<file path="src/rtl/cp0_exc_ctrl.sv">
// Coprocessor-0 exception controller: holds SR/Cause/EPC/PRId, raises the
// pipeline-flush request for interrupts and exceptions seen at the M stage,
// serves mfc0/mtc0 and supplies the eret return address.
module cp0_exc_ctrl #(
  parameter logic [31:0] PRID     = 32'h0000_2021,
  parameter logic [31:0] SR_RESET = 32'h0000_0000
) (
  input  logic        clk,
  input  logic        reset,
  input  logic        we,
  input  logic [4:0]  cp0_addr,
  input  logic [31:0] cp0_wdata,
  output logic [31:0] cp0_rdata,
  input  logic [31:0] vpc,
  input  logic        bd_in,
  input  logic [4:0]  ex_code_in,
  input  logic [5:0]  hw_int,
  input  logic        eret,
  output logic        req,
  output logic [31:0] epc_out
);

  localparam logic [4:0] A_SR    = 5'd12;
  localparam logic [4:0] A_CAUSE = 5'd13;
  localparam logic [4:0] A_EPC   = 5'd14;
  localparam logic [4:0] A_PRID  = 5'd15;

  // SR fields
  logic [5:0]  im;
  logic        exl;
  logic        ie;
  // Cause fields
  logic        bd;
  logic [5:0]  ip;
  logic [4:0]  exc_code;
  // EPC
  logic [31:0] epc;

  logic int_req, exc_req;
  logic [31:0] sr_val, cause_val;

  // Interrupts need IE and an unmasked line; EXL blocks everything so a
  // handler is never re-entered by a second event.
  always_comb begin
    int_req = (|(hw_int & im)) & ie & ~exl;
    exc_req = (ex_code_in != 5'd0) & ~exl;
    req     = int_req | exc_req;
  end

  // Architectural register images with unimplemented bits tied to zero.
  always_comb begin
    sr_val    = {16'd0, im, 8'd0, exl, ie};
    cause_val = {bd, 15'd0, ip, 3'd0, exc_code, 2'd0};
  end

  // Register updates: a taken request overrides mtc0/eret; otherwise the
  // SR write lands first and a same-cycle eret then clears EXL.
  always_ff @(posedge clk) begin
    if (reset) begin
      im       <= SR_RESET[15:10];
      exl      <= SR_RESET[1];
      ie       <= SR_RESET[0];
      bd       <= 1'b0;
      ip       <= 6'd0;
      exc_code <= 5'd0;
      epc      <= 32'd0;
    end else begin
      ip <= hw_int;
      if (req) begin
        exl      <= 1'b1;
        bd       <= bd_in;
        exc_code <= int_req ? 5'd0 : ex_code_in;
        epc      <= bd_in ? vpc - 32'd4 : vpc;
      end else begin
        if (we && cp0_addr == A_SR) begin
          im  <= cp0_wdata[15:10];
          exl <= cp0_wdata[1];
          ie  <= cp0_wdata[0];
        end
        if (we && cp0_addr == A_EPC)
          epc <= cp0_wdata;
        if (eret)
          exl <= 1'b0;
      end
    end
  end

  // mfc0 read mux; shows pre-edge state, no write bypass.
  always_comb begin
    cp0_rdata = 32'd0;
    case (cp0_addr)
      A_SR:    cp0_rdata = sr_val;
      A_CAUSE: cp0_rdata = cause_val;
      A_EPC:   cp0_rdata = epc;
      A_PRID:  cp0_rdata = PRID;
      default: cp0_rdata = 32'd0;
    endcase
  end

  // eret target, forwarding an in-flight mtc0 EPC so mtc0+eret back-to-back works.
  always_comb begin
    epc_out = (we && cp0_addr == A_EPC) ? cp0_wdata : epc;
  end

endmodule
</file>
<file path="config.mk">
export PLATFORM = asap7
export DESIGN_NAME = cp0_exc_ctrl
export DESIGN_NICKNAME = d
export VERILOG_FILES = /design/src/rtl/cp0_exc_ctrl.sv
export SDC_FILE = /design/constraint.sdc
export NUM_CORES = 1
export LEC_CHECK = 0
export ABC_AREA = 1
export BUFFER_PORTS_ARGS = -buffer_cell BUFx4_ASAP7_75t_R
export CORE_ASPECT_RATIO = 1.25
export CORE_UTILIZATION = 40
export CORNER = BC
export DETAILED_ROUTE_END_ITERATION = 10
export PLACE_DENSITY = 0.63
export SETUP_SLACK_MARGIN = 20.0
export SLEW_MARGIN = 5
export SYNTH_ARGS = -nofsm -noshare
export SYNTH_HDL_FRONTEND = slang
export SYNTH_SLANG_ARGS = --single-unit
</file>
<file path="constraint.sdc">
# times in ps, capacitances in fF
create_clock -name clk -period 350 [get_ports clk]
set_input_delay 35 -clock clk [delete_from_list [all_inputs] [get_ports clk]]
set_output_delay 35 -clock clk [all_outputs]
set_load 5 [all_outputs]
</file>
* Word-level counts from Yosys, hierarchy flattened
Cells that the tools add are included.
Word-level totals: register bits after elaboration 52, bits of input ports 85
Operators by class: muxes and demuxes 8, bitwise logic cells 7, add/subtract/negate cells 1, equal/unequal tests 4, reductions and logical operators 6
Operator list (count):
- 32-bit one-hot mux with 4 select lines | 1
- 32-bit 2-to-1 mux | 3
- 32-bit by 3-bit subtractor with 32-bit output, second input constant | 1
- 5-bit by 4-bit == test with 1-bit output, second input constant | 4
- 6-bit AND | 1
- 6-bit OR reduction | 1
- 5-bit 2-to-1 mux | 1
- 5-bit nonzero test | 1
- 1-bit AND | 3
- 1-bit 2-to-1 mux | 3
- 3-bit nonzero test | 1
- 1-bit logical AND | 2
- 1-bit inverter | 2
- 2-bit AND reduction | 1
- 1-bit bitwise OR | 1

* Logic depth before layout (Yosys ltp)
Gate-level depths: netlist of run 1.
depth in word-level cells 7, depth in mapped cells 9, depth with buffers taken out 9

* Worst setup path before layout of run 1
OpenSTA, ideal clock, no wires.
path type in2out, start point input port cp0_addr[3], end point output port cp0_rdata[15], buffers on the path 2, data arrival time 145.5 ps, stages 6, setup slack 169.5 ps, cells stage by stage NAND2x1 -> NOR2x2 -> BUFx6f -> BUFx2 -> AND3x1 -> AO221x1
On the way: longest elaborated chain between the ends 2
RTL lines:
- start, declared | line 11 | input logic [4:0] cp0_addr,
- 5-bit by 4-bit == test with 1-bit output | line 91 | case (cp0_addr)
- 32-bit one-hot mux with 4 select lines * | line 91
- end, declared | line 13 | output logic [31:0] cp0_rdata,
Mark *: on every way between the ends. The rest lies on a longest branch, timed or not.

* Final worst setup path of run 1
start point register im[0], end point output port req
On the way: longest elaborated chain between the ends 5
RTL lines:
- start, declared | line 29 | logic [5:0] im;
- start signal, assigned | line 60 | im <= SR_RESET[15:10];
- start signal, assigned | line 76 | im <= cp0_wdata[15:10];
- 6-bit AND | line 45 | int_req = (|(hw_int & im)) & ie & ~exl;
- 6-bit OR reduction | line 45
- 1-bit AND (2 in a row) | line 45
- 1-bit bitwise OR | line 47 | req = int_req | exc_req;
- end, declared | line 19 | output logic req,
No other way between the ends.

==> qor.yml, run 1 <==
drt:
  post-route-drc-count: 0
  total_via_count_in_the_routed_design: 5143
  postRouteAntennaNets: 0
  drt_iter0_markers: 77
  dr.pass1.iters: 2
  routed-wl-m4_um: 110
  via_per_inst: 6.342
  routed_wirelength_um: 1657
  routedLengthm2_um: 567
  detailroute.wirelength.m3_um: 875
  wire_per_inst_um: 2.043
cells_and_area:
  layout-drive-gt1-share: 0.3621
  nets: 791
  layout.cells.most_common_list: "154 x BUFx4, 96 x NOR2x1, 75 x INVx1"
  postLayoutCellArea_sq_um: 82.57
  num-fill-cells: 921
  final_common_cell: "BUFx4"
  area_growth_pct: 27.20
  antenna_cells_inserted: 0
clock_network:
  worst_skew_pair.late_latency_ps: 45
  numCtsBuffers: 5
  clk_transition_reported_paths_ps: 23
  cts.path.max_buffers: 2
  post_cts_resized: 0
  cts_setup_buffers: 0
  htreeDepth: 2
  cts-hold-fix-buffers: 0
  clockRootBuffer: "BUFx4"
  cts_tree: "done"
  sink_count: 52
synthesis:
  compound_cell_area_share_of_the_yosys_netlist: 0.2374
  synth.cell_area_sq_um: 64.91
  seq_area_frac_synth: 0.2336
  synth_comb_area_leader: "simple AND/OR/NAND/NOR gates"
  average_instance_area_after_synthesis_sq_um: 0.1143
  yosysUniqueCellTypes: 31
  synth-xor-area-share: 0.03459
  postSynthCellCount: 568
  postSynthRegisterBits: 52
  synth_fa_ha_area_frac: 0
  yosys_warnings: 1
  syn_nets: 653
  synth_simple_gate_area_frac: 0.4014
critical_path:
  critical_path_arrival_ps: 248
  critical_path.max_stage_delay_ps: 46
  ff2ff_setup_slack_ps: 111
  critical_path_required_ps: 315
  path_cells: "INVx1 > NAND2x1 > NAND3x1 > OAI21x1 > NAND2x2 > BUFx4"
  timing_worst_setup_path_type: "flop to output pin"
  worst_r2r_endpoint: "epc[29]$_SDFF_PP0_"
  cp_max_fo: 23
  origin_of_the_critical_flop_to_flop_path: "im[0]$_SDFFE_PP0P_"
  critPathLaunch: "im[0]$_SDFFE_PP0P_"
  critical_path_start_type: "flop"
  critPathCaptureType: "output pin"
  end_point_of_the_critical_path: "req"
  highest_delay_cell_along_the_critical_path: "NAND2x2"
  reg2regPathDepth: 8
timing:
  setup_repair_after_global_routing_missed_its_margin: "false"
  timing.setup.tns_ps: 0
  final.min_clock_period_ps: 282.6
  clock_skew_ps: 3.204
  slew_headroom: 0.6734
  maxClockFrequency_mhz: 3539
  finalCritPeriodShare: 0.8074
  report.final.slew_viol_count: 0
  final-setup-viol-count: 0
  worst_pin_slew_ps: 104.5
  hold_violations: 0
  holdWs_ps: 6.006
floorplanning:
  num_io_pins: 150
  die_h_um: 16.24
  core_sq_um: 159.2
  fp.dieArea_sq_um: 217.5
  die_w_um: 13.39
  start_util: 0.4077
  core.rowCount: 52
grt:
  global_route.usage.total: 0.09397
  globalRoute.totalOverflow: 0
  grt_pass1_wl_um: 2559
  maximum_number_of_pins_on_one_net_before_global_route_repair: 31
  via_count_of_the_first_global_routing_pass: 5008
placement:
  detailedPlacementHpwl_um: 1404
  dpl_cell_area_sq_um: 81.31
  routability_congestion_estimate_from_global_placement: 0.5615
  input_output_buffers: 149
worst_hold_path:
  timing.hold.worst.class: "primary input to flop"
status:
  status: "completed"
pwr:
  power.static_leakage_nw: 50.25
  power.ir.vdd_worst_uv: 2786
  cellPowerDensity_nw_per_um2: 8197
flow_run:
  timing.max_cap.violations: 0
==> how the worst min path moves through the flow <==
| stage | start | end | slack, ps | cells past startpoint |
|---|---|---|---|---|
| 2_1_floorplan | vpc[29] | epc[29]$_SDFF_PP0_ | 35 | 2 |
| 3_3_place_gp | bd$_SDFFE_PP0P_ | bd$_SDFFE_PP0P_ | 48 | 3 |
| 3_5_place_dp | bd$_SDFFE_PP0P_ | bd$_SDFFE_PP0P_ | 47 | 3 |
| 4_1_cts | hw_int[4] | ip[4]$_SDFF_PP0_ | 5 | 2 |
| 5_1_grt | hw_int[4] | ip[4]$_SDFF_PP0_ | 3 | 2 |
| 6_report | hw_int[4] | ip[4]$_SDFF_PP0_ | 6 | 2 |
==> power breakdown <==
group | internal [mW] | total, mW | switching, mW | leakage [nW]
sequential | 0.243 | 0.253 | 0.00970 | 8.35
clock | 0.0932 | 0.171 | 0.0777 | 1.11
combinational | 0.110 | 0.253 | 0.143 | 40.8
total | 0.447 | 0.677 | 0.230 | 50.3
==> through the flow <==
step | cells | setup slack (ps) | utilization | power, mW
3_5_place_dp | 803 | 111.4 | 0.5107 | 0.5153
3_3_place_gp | 803 | 113.0 | 0.5107 | 0.5145
4_1_cts | 811 | 68.40 | 0.5186 | 0.6806
5_1_grt | 811 | 57.84 | 0.5186 | 0.6962
2_1_floorplan | 568 | 169.5 | - | 0.4283
6_report | 811 | 67.40 | 0.5186 | 0.6768
==> cells by family after synthesis <==
kind of cell    Yosys count
compound gates          135
xor+xnor                 14
buf+inv                 102
flops                    52
simple gates            265
==> worst max-delay path, delay by kind of cell (launching register included) <==
family                 cells  cell delay [ps]
AOI/OAI and AO/OA          1               21
buffers and inverters      2               55
DFF                        1               40
and+or+nand+nor            3               73
==> flip-flops by register name, summed over array words and instances, names as in the netlist <==
register,flops
exc_code,5
im,6
ie,1
ip,6
epc,32
exl,1
bd,1
==> Yosys cell counts, drive strengths merged <==
cell / instances / area (sq um)
DFFHQN: 52 / 15.16
AOI22: 2 / 0.2916
AOI21: 50 / 5.832
XOR2: 4 / 0.6415
AO221: 7 / 1.021
XNOR2: 10 / 1.604
NOR2: 117 / 11.46
OAI21: 40 / 4.666
AO21: 12 / 1.064
AND3: 33 / 2.887
NAND2: 72 / 6.648
OA21: 18 / 1.837
AO32: 6 / 0.6998
INV: 77 / 3.412
AND2: 25 / 2.245
NAND3: 6 / 1.094
OR4: 2 / 0.2041
NOR3: 7 / 1.254
OR2: 3 / 0.2624
BUF: 25 / 2.624
==> routing by layer <==
layer | up-vias | global-route usage | part of all wire
M5 | 0 | 0.03576 | 0.063
M6 | 0 | 0 | 0
M7 | - | 0 | 0
M1 | 2088 | - | -
M4 | 104 | 0.02301 | 0.066
M2 | 2687 | 0.1859 | 0.34
M3 | 264 | 0.2083 | 0.53
==> area by class of cell <==
cell class	instances	area, sq um	share of cell area
timing repair buffer	156	15.99	0.1937
tap	104	3.033	0.03673
clock buffer	7	1.181	0.01430
clock inverter	1	0.07290	0.0008829
sequential	52	15.16	0.1836
multi-input combinational	414	43.71	0.5294
inverter	77	3.412	0.04132
(Power assumes the default switching activity.)
==> run 2: changes to the inputs <==
clock period = 300 ps   (was 350 ps; I/O delays follow)
==> run 2 against run 1 <==
- via count shrank 0.31%
- clock skew is 0.065 ps higher
- register-to-register slack worse by 28 ps
==> qor.yml, run 2 (same netlist as run 1, synthesis figures left out) <==
clock_network:
  clockRootBuffer: "BUFx4"
  sink_count: 52
  numCtsBuffers: 5
  cts_setup_buffers: 0
  htreeDepth: 2
  post_cts_resized: 0
  clk_transition_reported_paths_ps: 23
  worst_skew_pair.late_latency_ps: 45
  cts.path.max_buffers: 2
  cts_tree: "done"
placement:
  setup_slack_at_placement_ps: 70.53
  routability_congestion_estimate_from_global_placement: 0.5539
  input_output_buffers: 149
  detailedPlacementHpwl_um: 1425
  placed_cells_incl_taps: 808
grt:
  via_count_of_the_first_global_routing_pass: 5082
  grt_pass1_wl_um: 2576
  maximum_number_of_pins_on_one_net_before_global_route_repair: 30
  global_route.usage.total: 0.09470
  globalRoute.totalOverflow: 0
critical_path:
  cp_max_fo: 13
  timing_worst_setup_path_type: "flop to output pin"
  origin_of_the_critical_flop_to_flop_path: "im[0]$_SDFFE_PP0P_"
  critical_path_arrival_ps: 232
  critical_path_required_ps: 270
  critPathCaptureType: "output pin"
  critical_path.max_stage_delay_ps: 41
  ff2ff_setup_slack_ps: 83
  reg2regPathDepth: 8
  critical_path_start_type: "flop"
  worst_r2r_endpoint: "epc[30]$_SDFF_PP0_"
  path_cells: "INVx1 > NAND2x1 > NAND3x1 > OAI21x1 > NAND2x2 > BUFx4"
  highest_delay_cell_along_the_critical_path: "DFFHQNx1"
cells_and_area:
  antenna_cells_inserted: 0
  top_register: "epc"
  layout-drive-gt1-share: 0.3678
  layoutNonFillerInstCount: 819
  largest_registers: "epc: 32 flops, im: 6 flops, ip: 6 flops"
  nets: 799
  area_growth_pct: 28.44
  finalCoreUtilization: 0.5236
  layout.cells.most_common_list: "154 x BUFx4, 96 x NOR2x1, 75 x INVx1"
  largest_register_ffs: 32
  final_common_cell: "BUFx4"
timing:
  setup_repair_after_global_routing_missed_its_margin: "false"
  timing.setup.tns_ps: 0
  maxClockFrequency_mhz: 3816
  post-route-worst-setup-slack_ps: 37.97
  clock_skew_ps: 3.269
  worst_pin_slew_ps: 103.0
  final-setup-viol-count: 0
  slew_headroom: 0.6780
  report.final.slew_viol_count: 0
  finalCritPeriodShare: 0.8734
  final.min_clock_period_ps: 262.0
  hold_violations: 0
drt:
  total_via_count_in_the_routed_design: 5127
  postRouteAntennaNets: 0
  via_per_inst: 6.260
  drt_iter0_markers: 66
  dr.pass1.iters: 4
  post-route-drc-count: 0
  routed_wirelength_um: 1688
  wire_per_inst_um: 2.061
floorplanning:
  start_util: 0.4077
  core_sq_um: 159.2
  die_w_um: 13.39
  fp.dieArea_sq_um: 217.5
  num_io_pins: 150
  die_h_um: 16.24
  core.rowCount: 52
worst_hold_path:
  min_to: "ip[0]$_SDFF_PP0_"
  holdCritStartpoint: "hw_int[0]"
  timing.hold.worst.class: "primary input to flop"
  worst_hold_path.num_cells: 2
pwr:
  power.ir.vdd_worst_uv: 2992
  total_power_uw: 819.1
  power.static_leakage_nw: 50.98
  cellPowerDensity_nw_per_um2: 9825
flow_run:
  timing.max_cap.violations: 0
status:
  status: "completed"
==> run 2: routing by layer <==
metal	vias to the layer above	wire length [um]	global-route usage
M7	-	0	0
M3	277	907	0.2151
M4	107	107	0.02117
M2	2638	569	0.1833
M5	0	104	0.03556
M1	2105	-	-
M6	0	0	0
==> run 2: area by class of cell <==
type,instances,area (sq um)
Clock buffer,8,1.502
Fill cell,915,75.85
Inverter,77,3.412
Multi-Input combinational cell,415,43.80
Sequential cell,52,15.16
Tap cell,104,3.033
Timing Repair Buffer,163,16.46
==> run 2: timing repair <==
action                                  in CTS  in global routing
hold buffers                                 1                  1
endpoints found under the setup margin       0                  1
hold endpoints to repair                     1                  1
==> run 2: how the worst max path moves through the flow <==
stage,from,endpoint,slack [ps],cells after the start
global placement,cp0_addr[3],im[2]$_SDFFE_PP0P_,73,8
CTS,im[0]$_SDFFE_PP0P_,req,24,6
floorplan,exl$_SDFFE_PP0P_,epc[17]$_SDFF_PP0_,120,7
global route,im[0]$_SDFFE_PP0P_,req,27,6
detailed placement,im[0]$_SDFFE_PP0P_,epc[22]$_SDFF_PP0_,71,8
finish,im[0]$_SDFFE_PP0P_,req,38,6
==> run 2: stage by stage <==
step / cell area, sq um / hold WS (ps)
6_report: 83.37 / 2.279
3_5_place_dp: 81.63 / 47.74
5_1_grt: 83.37 / 0.2043
2_1_floorplan: 64.91 / 30.21
4_1_cts: 83.21 / 0.05730
3_3_place_gp: 81.63 / 47.98
==> run 2: power by group <==
part           internal (mW)  leakage [nW]  switching [mW]
logic                  0.129          41.2           0.168
registers              0.283          8.35          0.0110
clock network          0.137          1.38          0.0913
==> run 2: worst max-delay path, delay by kind of cell, from the launching register on <==
kind,cells,cell delay [ps]
DFF,1,41
buffers and inverters,2,50
and+or+nand+nor,3,64
AOI/OAI and AO/OA,1,24
==> run 3: changes to the inputs <==
ABC_AREA = not set   (was 1)
CELL_PAD_IN_SITES_DETAIL_PLACEMENT = 0   (was not set)
CELL_PAD_IN_SITES_GLOBAL_PLACEMENT = 2   (was not set)
CORE_UTILIZATION = 32   (was 40)
PLACE_DENSITY = 0.81   (was 0.63)
==> run 3 against run 2 <==
- wire length decreased by 2.1%
- flip-flop and latch count unchanged
- combinational power decreased by 16%
- synthesized area decreased by 14%
- register-to-register slack improved by 8 ps
- final area decreased by 13%
- maximum frequency decreased by 0.38%
- largest cell class unchanged
- highest routed layer unchanged
==> qor.yml, run 3 <==
synthesis:
  postSynth.asyncResetShare: 0
  average_instance_area_after_synthesis_sq_um: 0.1267
  seq_area_frac_synth: 0.2719
  cell_taking_the_most_area_after_synthesis: "DFFHQNx1"
  synth_commonest_cells: "52 x DFFHQNx1, 36 x NAND2x1, 36 x NOR2x1"
  yosysUniqueCellTypes: 36
  post-synth-top-area-fraction: 0.2719
  ys_dominant_reg_cell: "DFFHQNx1"
  postSynthCellCount: 440
  postSynthRegisterBits: 52
  yosysMostFrequentCell: "DFFHQNx1"
  synth.area.top_cells: "DFFHQNx1 27%, NAND2x1 5.6%, NOR2x1 5.6%, AOI211x1 5.3%, OA211x2 4.8%"
  synth.cell_area_sq_um: 55.77
  yosys_warnings: 1
  syn_nets: 525
drt:
  dr.pass1.iters: 2
  via_per_inst: 7.119
  routed_wirelength_um: 1652
  drt_iter0_markers: 104
  total_via_count_in_the_routed_design: 4827
  post-route-drc-count: 0
  postRouteAntennaNets: 0
  wire_per_inst_um: 2.437
floorplanning:
  start_util: 0.3249
  die_h_um: 16.76
  fp.dieArea_sq_um: 231.4
  die_w_um: 13.81
  num_io_pins: 150
  core_sq_um: 171.6
  core.rowCount: 54
clock_network:
  clockRootBuffer: "BUFx4"
  cts-hold-fix-buffers: 0
  cts_tree: "done"
  cts.path.max_buffers: 2
  htreeDepth: 2
  cts_setup_buffers: 0
  worst_skew_pair.late_latency_ps: 45
  clk_transition_reported_paths_ps: 22
  numCtsBuffers: 5
  sink_count: 52
  post_cts_resized: 0
pwr:
  p_int_uw: 471.3
  power.combinational.fraction: 0.357
  power.clock.fraction: 0.211
  power.sequential.fraction: 0.432
  power.static_leakage_nw: 45.69
  power.ir.vdd_worst_uv: 2069
  power.switching_uw: 226.9
  cellPowerDensity_nw_per_um2: 9594
  total_power_uw: 698.3
  swShare: 0.3250
cells_and_area:
  final_common_cell: "BUFx4"
  area_growth_pct: 30.51
  antenna_cells_inserted: 0
  largest_registers: "epc: 32 flops, im: 6 flops, ip: 6 flops"
  multi_input_gate_area_in_the_final_layout_sq_um: 36.52
  top_register: "epc"
  nets: 654
  layout-drive-gt1-share: 0.4684
  num-fill-cells: 911
  layout.cells.most_common_list: "154 x BUFx4, 52 x DFFHQNx1, 36 x NOR2x1, 36 x NAND2x1, 32 x INVx1"
  sequential_cell_area_sq_um: 15.16
  largest_register_ffs: 32
critical_path:
  critPathCaptureType: "output pin"
  timing_worst_setup_path_type: "flop to output pin"
  critical_path_arrival_ps: 233
  cp_max_fo: 15
  critical_path.max_stage_delay_ps: 57
  critical_path_start_type: "flop"
  highest_delay_cell_along_the_critical_path: "DFFHQNx1"
  path_cells: "NAND2x1 > AO31x2 > AND2x2 > INVx1 > BUFx4"
  critPathTopFamily: "buffers and inverters"
  cp.buffers_inverters: 2
  critical_path_required_ps: 270
timing:
  worst_pin_slew_ps: 123.5
  setup_repair_after_global_routing_missed_its_margin: "false"
  final-setup-viol-count: 0
  hold_violations: 0
  report.final.slew_viol_count: 0
  slew_headroom: 0.6141
  finalCritPeriodShare: 0.8767
  timing.setup.tns_ps: 0
  clock_skew_ps: 3.021
  final.min_clock_period_ps: 263.0
  maxClockFrequency_mhz: 3802
placement:
  input_output_buffers: 149
  detailedPlacementHpwl_um: 1301
  routability_congestion_estimate_from_global_placement: 0.5553
grt:
  maximum_number_of_pins_on_one_net_before_global_route_repair: 38
  globalRoute.totalOverflow: 0
  grt_pass1_wl_um: 2474
  via_count_of_the_first_global_routing_pass: 4517
  global_route.usage.total: 0.08531
flow_run:
  timing.max_cap.violations: 0
status:
  status: "completed"
worst_hold_path:
  timing.hold.worst.class: "primary input to flop"
-- run 3: per-layer routing --
layer	wire [um]	global-route usage
M2	644	0.1887
M3	789	0.1711
M4	126	0.02294
M5	92	0.03290
M6	0	0
M7	0	0
-- run 3: final cells by class --
cell class | count | share of cell area
timing repair buffer | 155 | 0.2161
inverter | 32 | 0.01923
multi-input combinational | 323 | 0.5018
sequential | 52 | 0.2083
tap | 108 | 0.04327
clock inverter | 1 | 0.001002
clock buffer | 7 | 0.01022
-- run 3: worst register-to-register path, delay by kind of cell, from the launching register on --
family                 cells  stage delay, ps
AOI/OAI and AO/OA          2              35
buffers and inverters      2              73
DFF                        1              57
and+or+nand+nor            2              33
-- run 3: worst paths after layout --
path / from / endpoint / slack (ps) / depth (start not counted)
worst max-delay path: exl$_SDFFE_PP0P_ / req / 37 / 5
worst min register to register: im[5]$_SDFFE_PP0P_ / im[5]$_SDFFE_PP0P_ / 46 / 1
worst max register to register: exl$_SDFFE_PP0P_ / epc[13]$_SDFF_PP0_ / 91 / 6
worst min-delay path: hw_int[4] / ip[4]$_SDFF_PP0_ / 3 / 2
-- run 3: metrics by stage --
| step | std cells | hold WS [ps] | instance area [sq um] | util | setup WS (ps) |
|---|---|---|---|---|---|
| 2_1_floorplan | 440 | 32.95 | 55.77 | - | 106.9 |
| 3_3_place_gp | 670 | 45.57 | 71.97 | 0.4193 | 54.04 |
| 3_5_place_dp | 670 | 45.78 | 71.97 | 0.4193 | 53.29 |
| 4_1_cts | 678 | 1.973 | 72.78 | 0.4241 | 34.63 |
| 5_1_grt | 678 | 0.7081 | 72.78 | 0.4241 | 27.22 |
| 6_report | 678 | 3.022 | 72.78 | 0.4241 | 36.98 |
-- run 3: cell families after synthesis --
kind of cell	share of synthesized area
DFF	0.2719
buffers and inverters	0.07320
AOI/OAI and AO/OA	0.2643
and+or+nand+nor	0.3171
xor gates and xnor gates	0.07346
-- run 3: power by group through the flow --
stage | Clock, mW | Combinational [mW] | Sequential (mW)
after global routing | 0.157 | 0.258 | 0.303
after CTS | 0.149 | 0.250 | 0.302
after global placement | 0 | 0.249 | 0.312
final | 0.147 | 0.249 | 0.302
after floorplan | 0 | 0.155 | 0.308
after detailed placement | 0 | 0.249 | 0.312
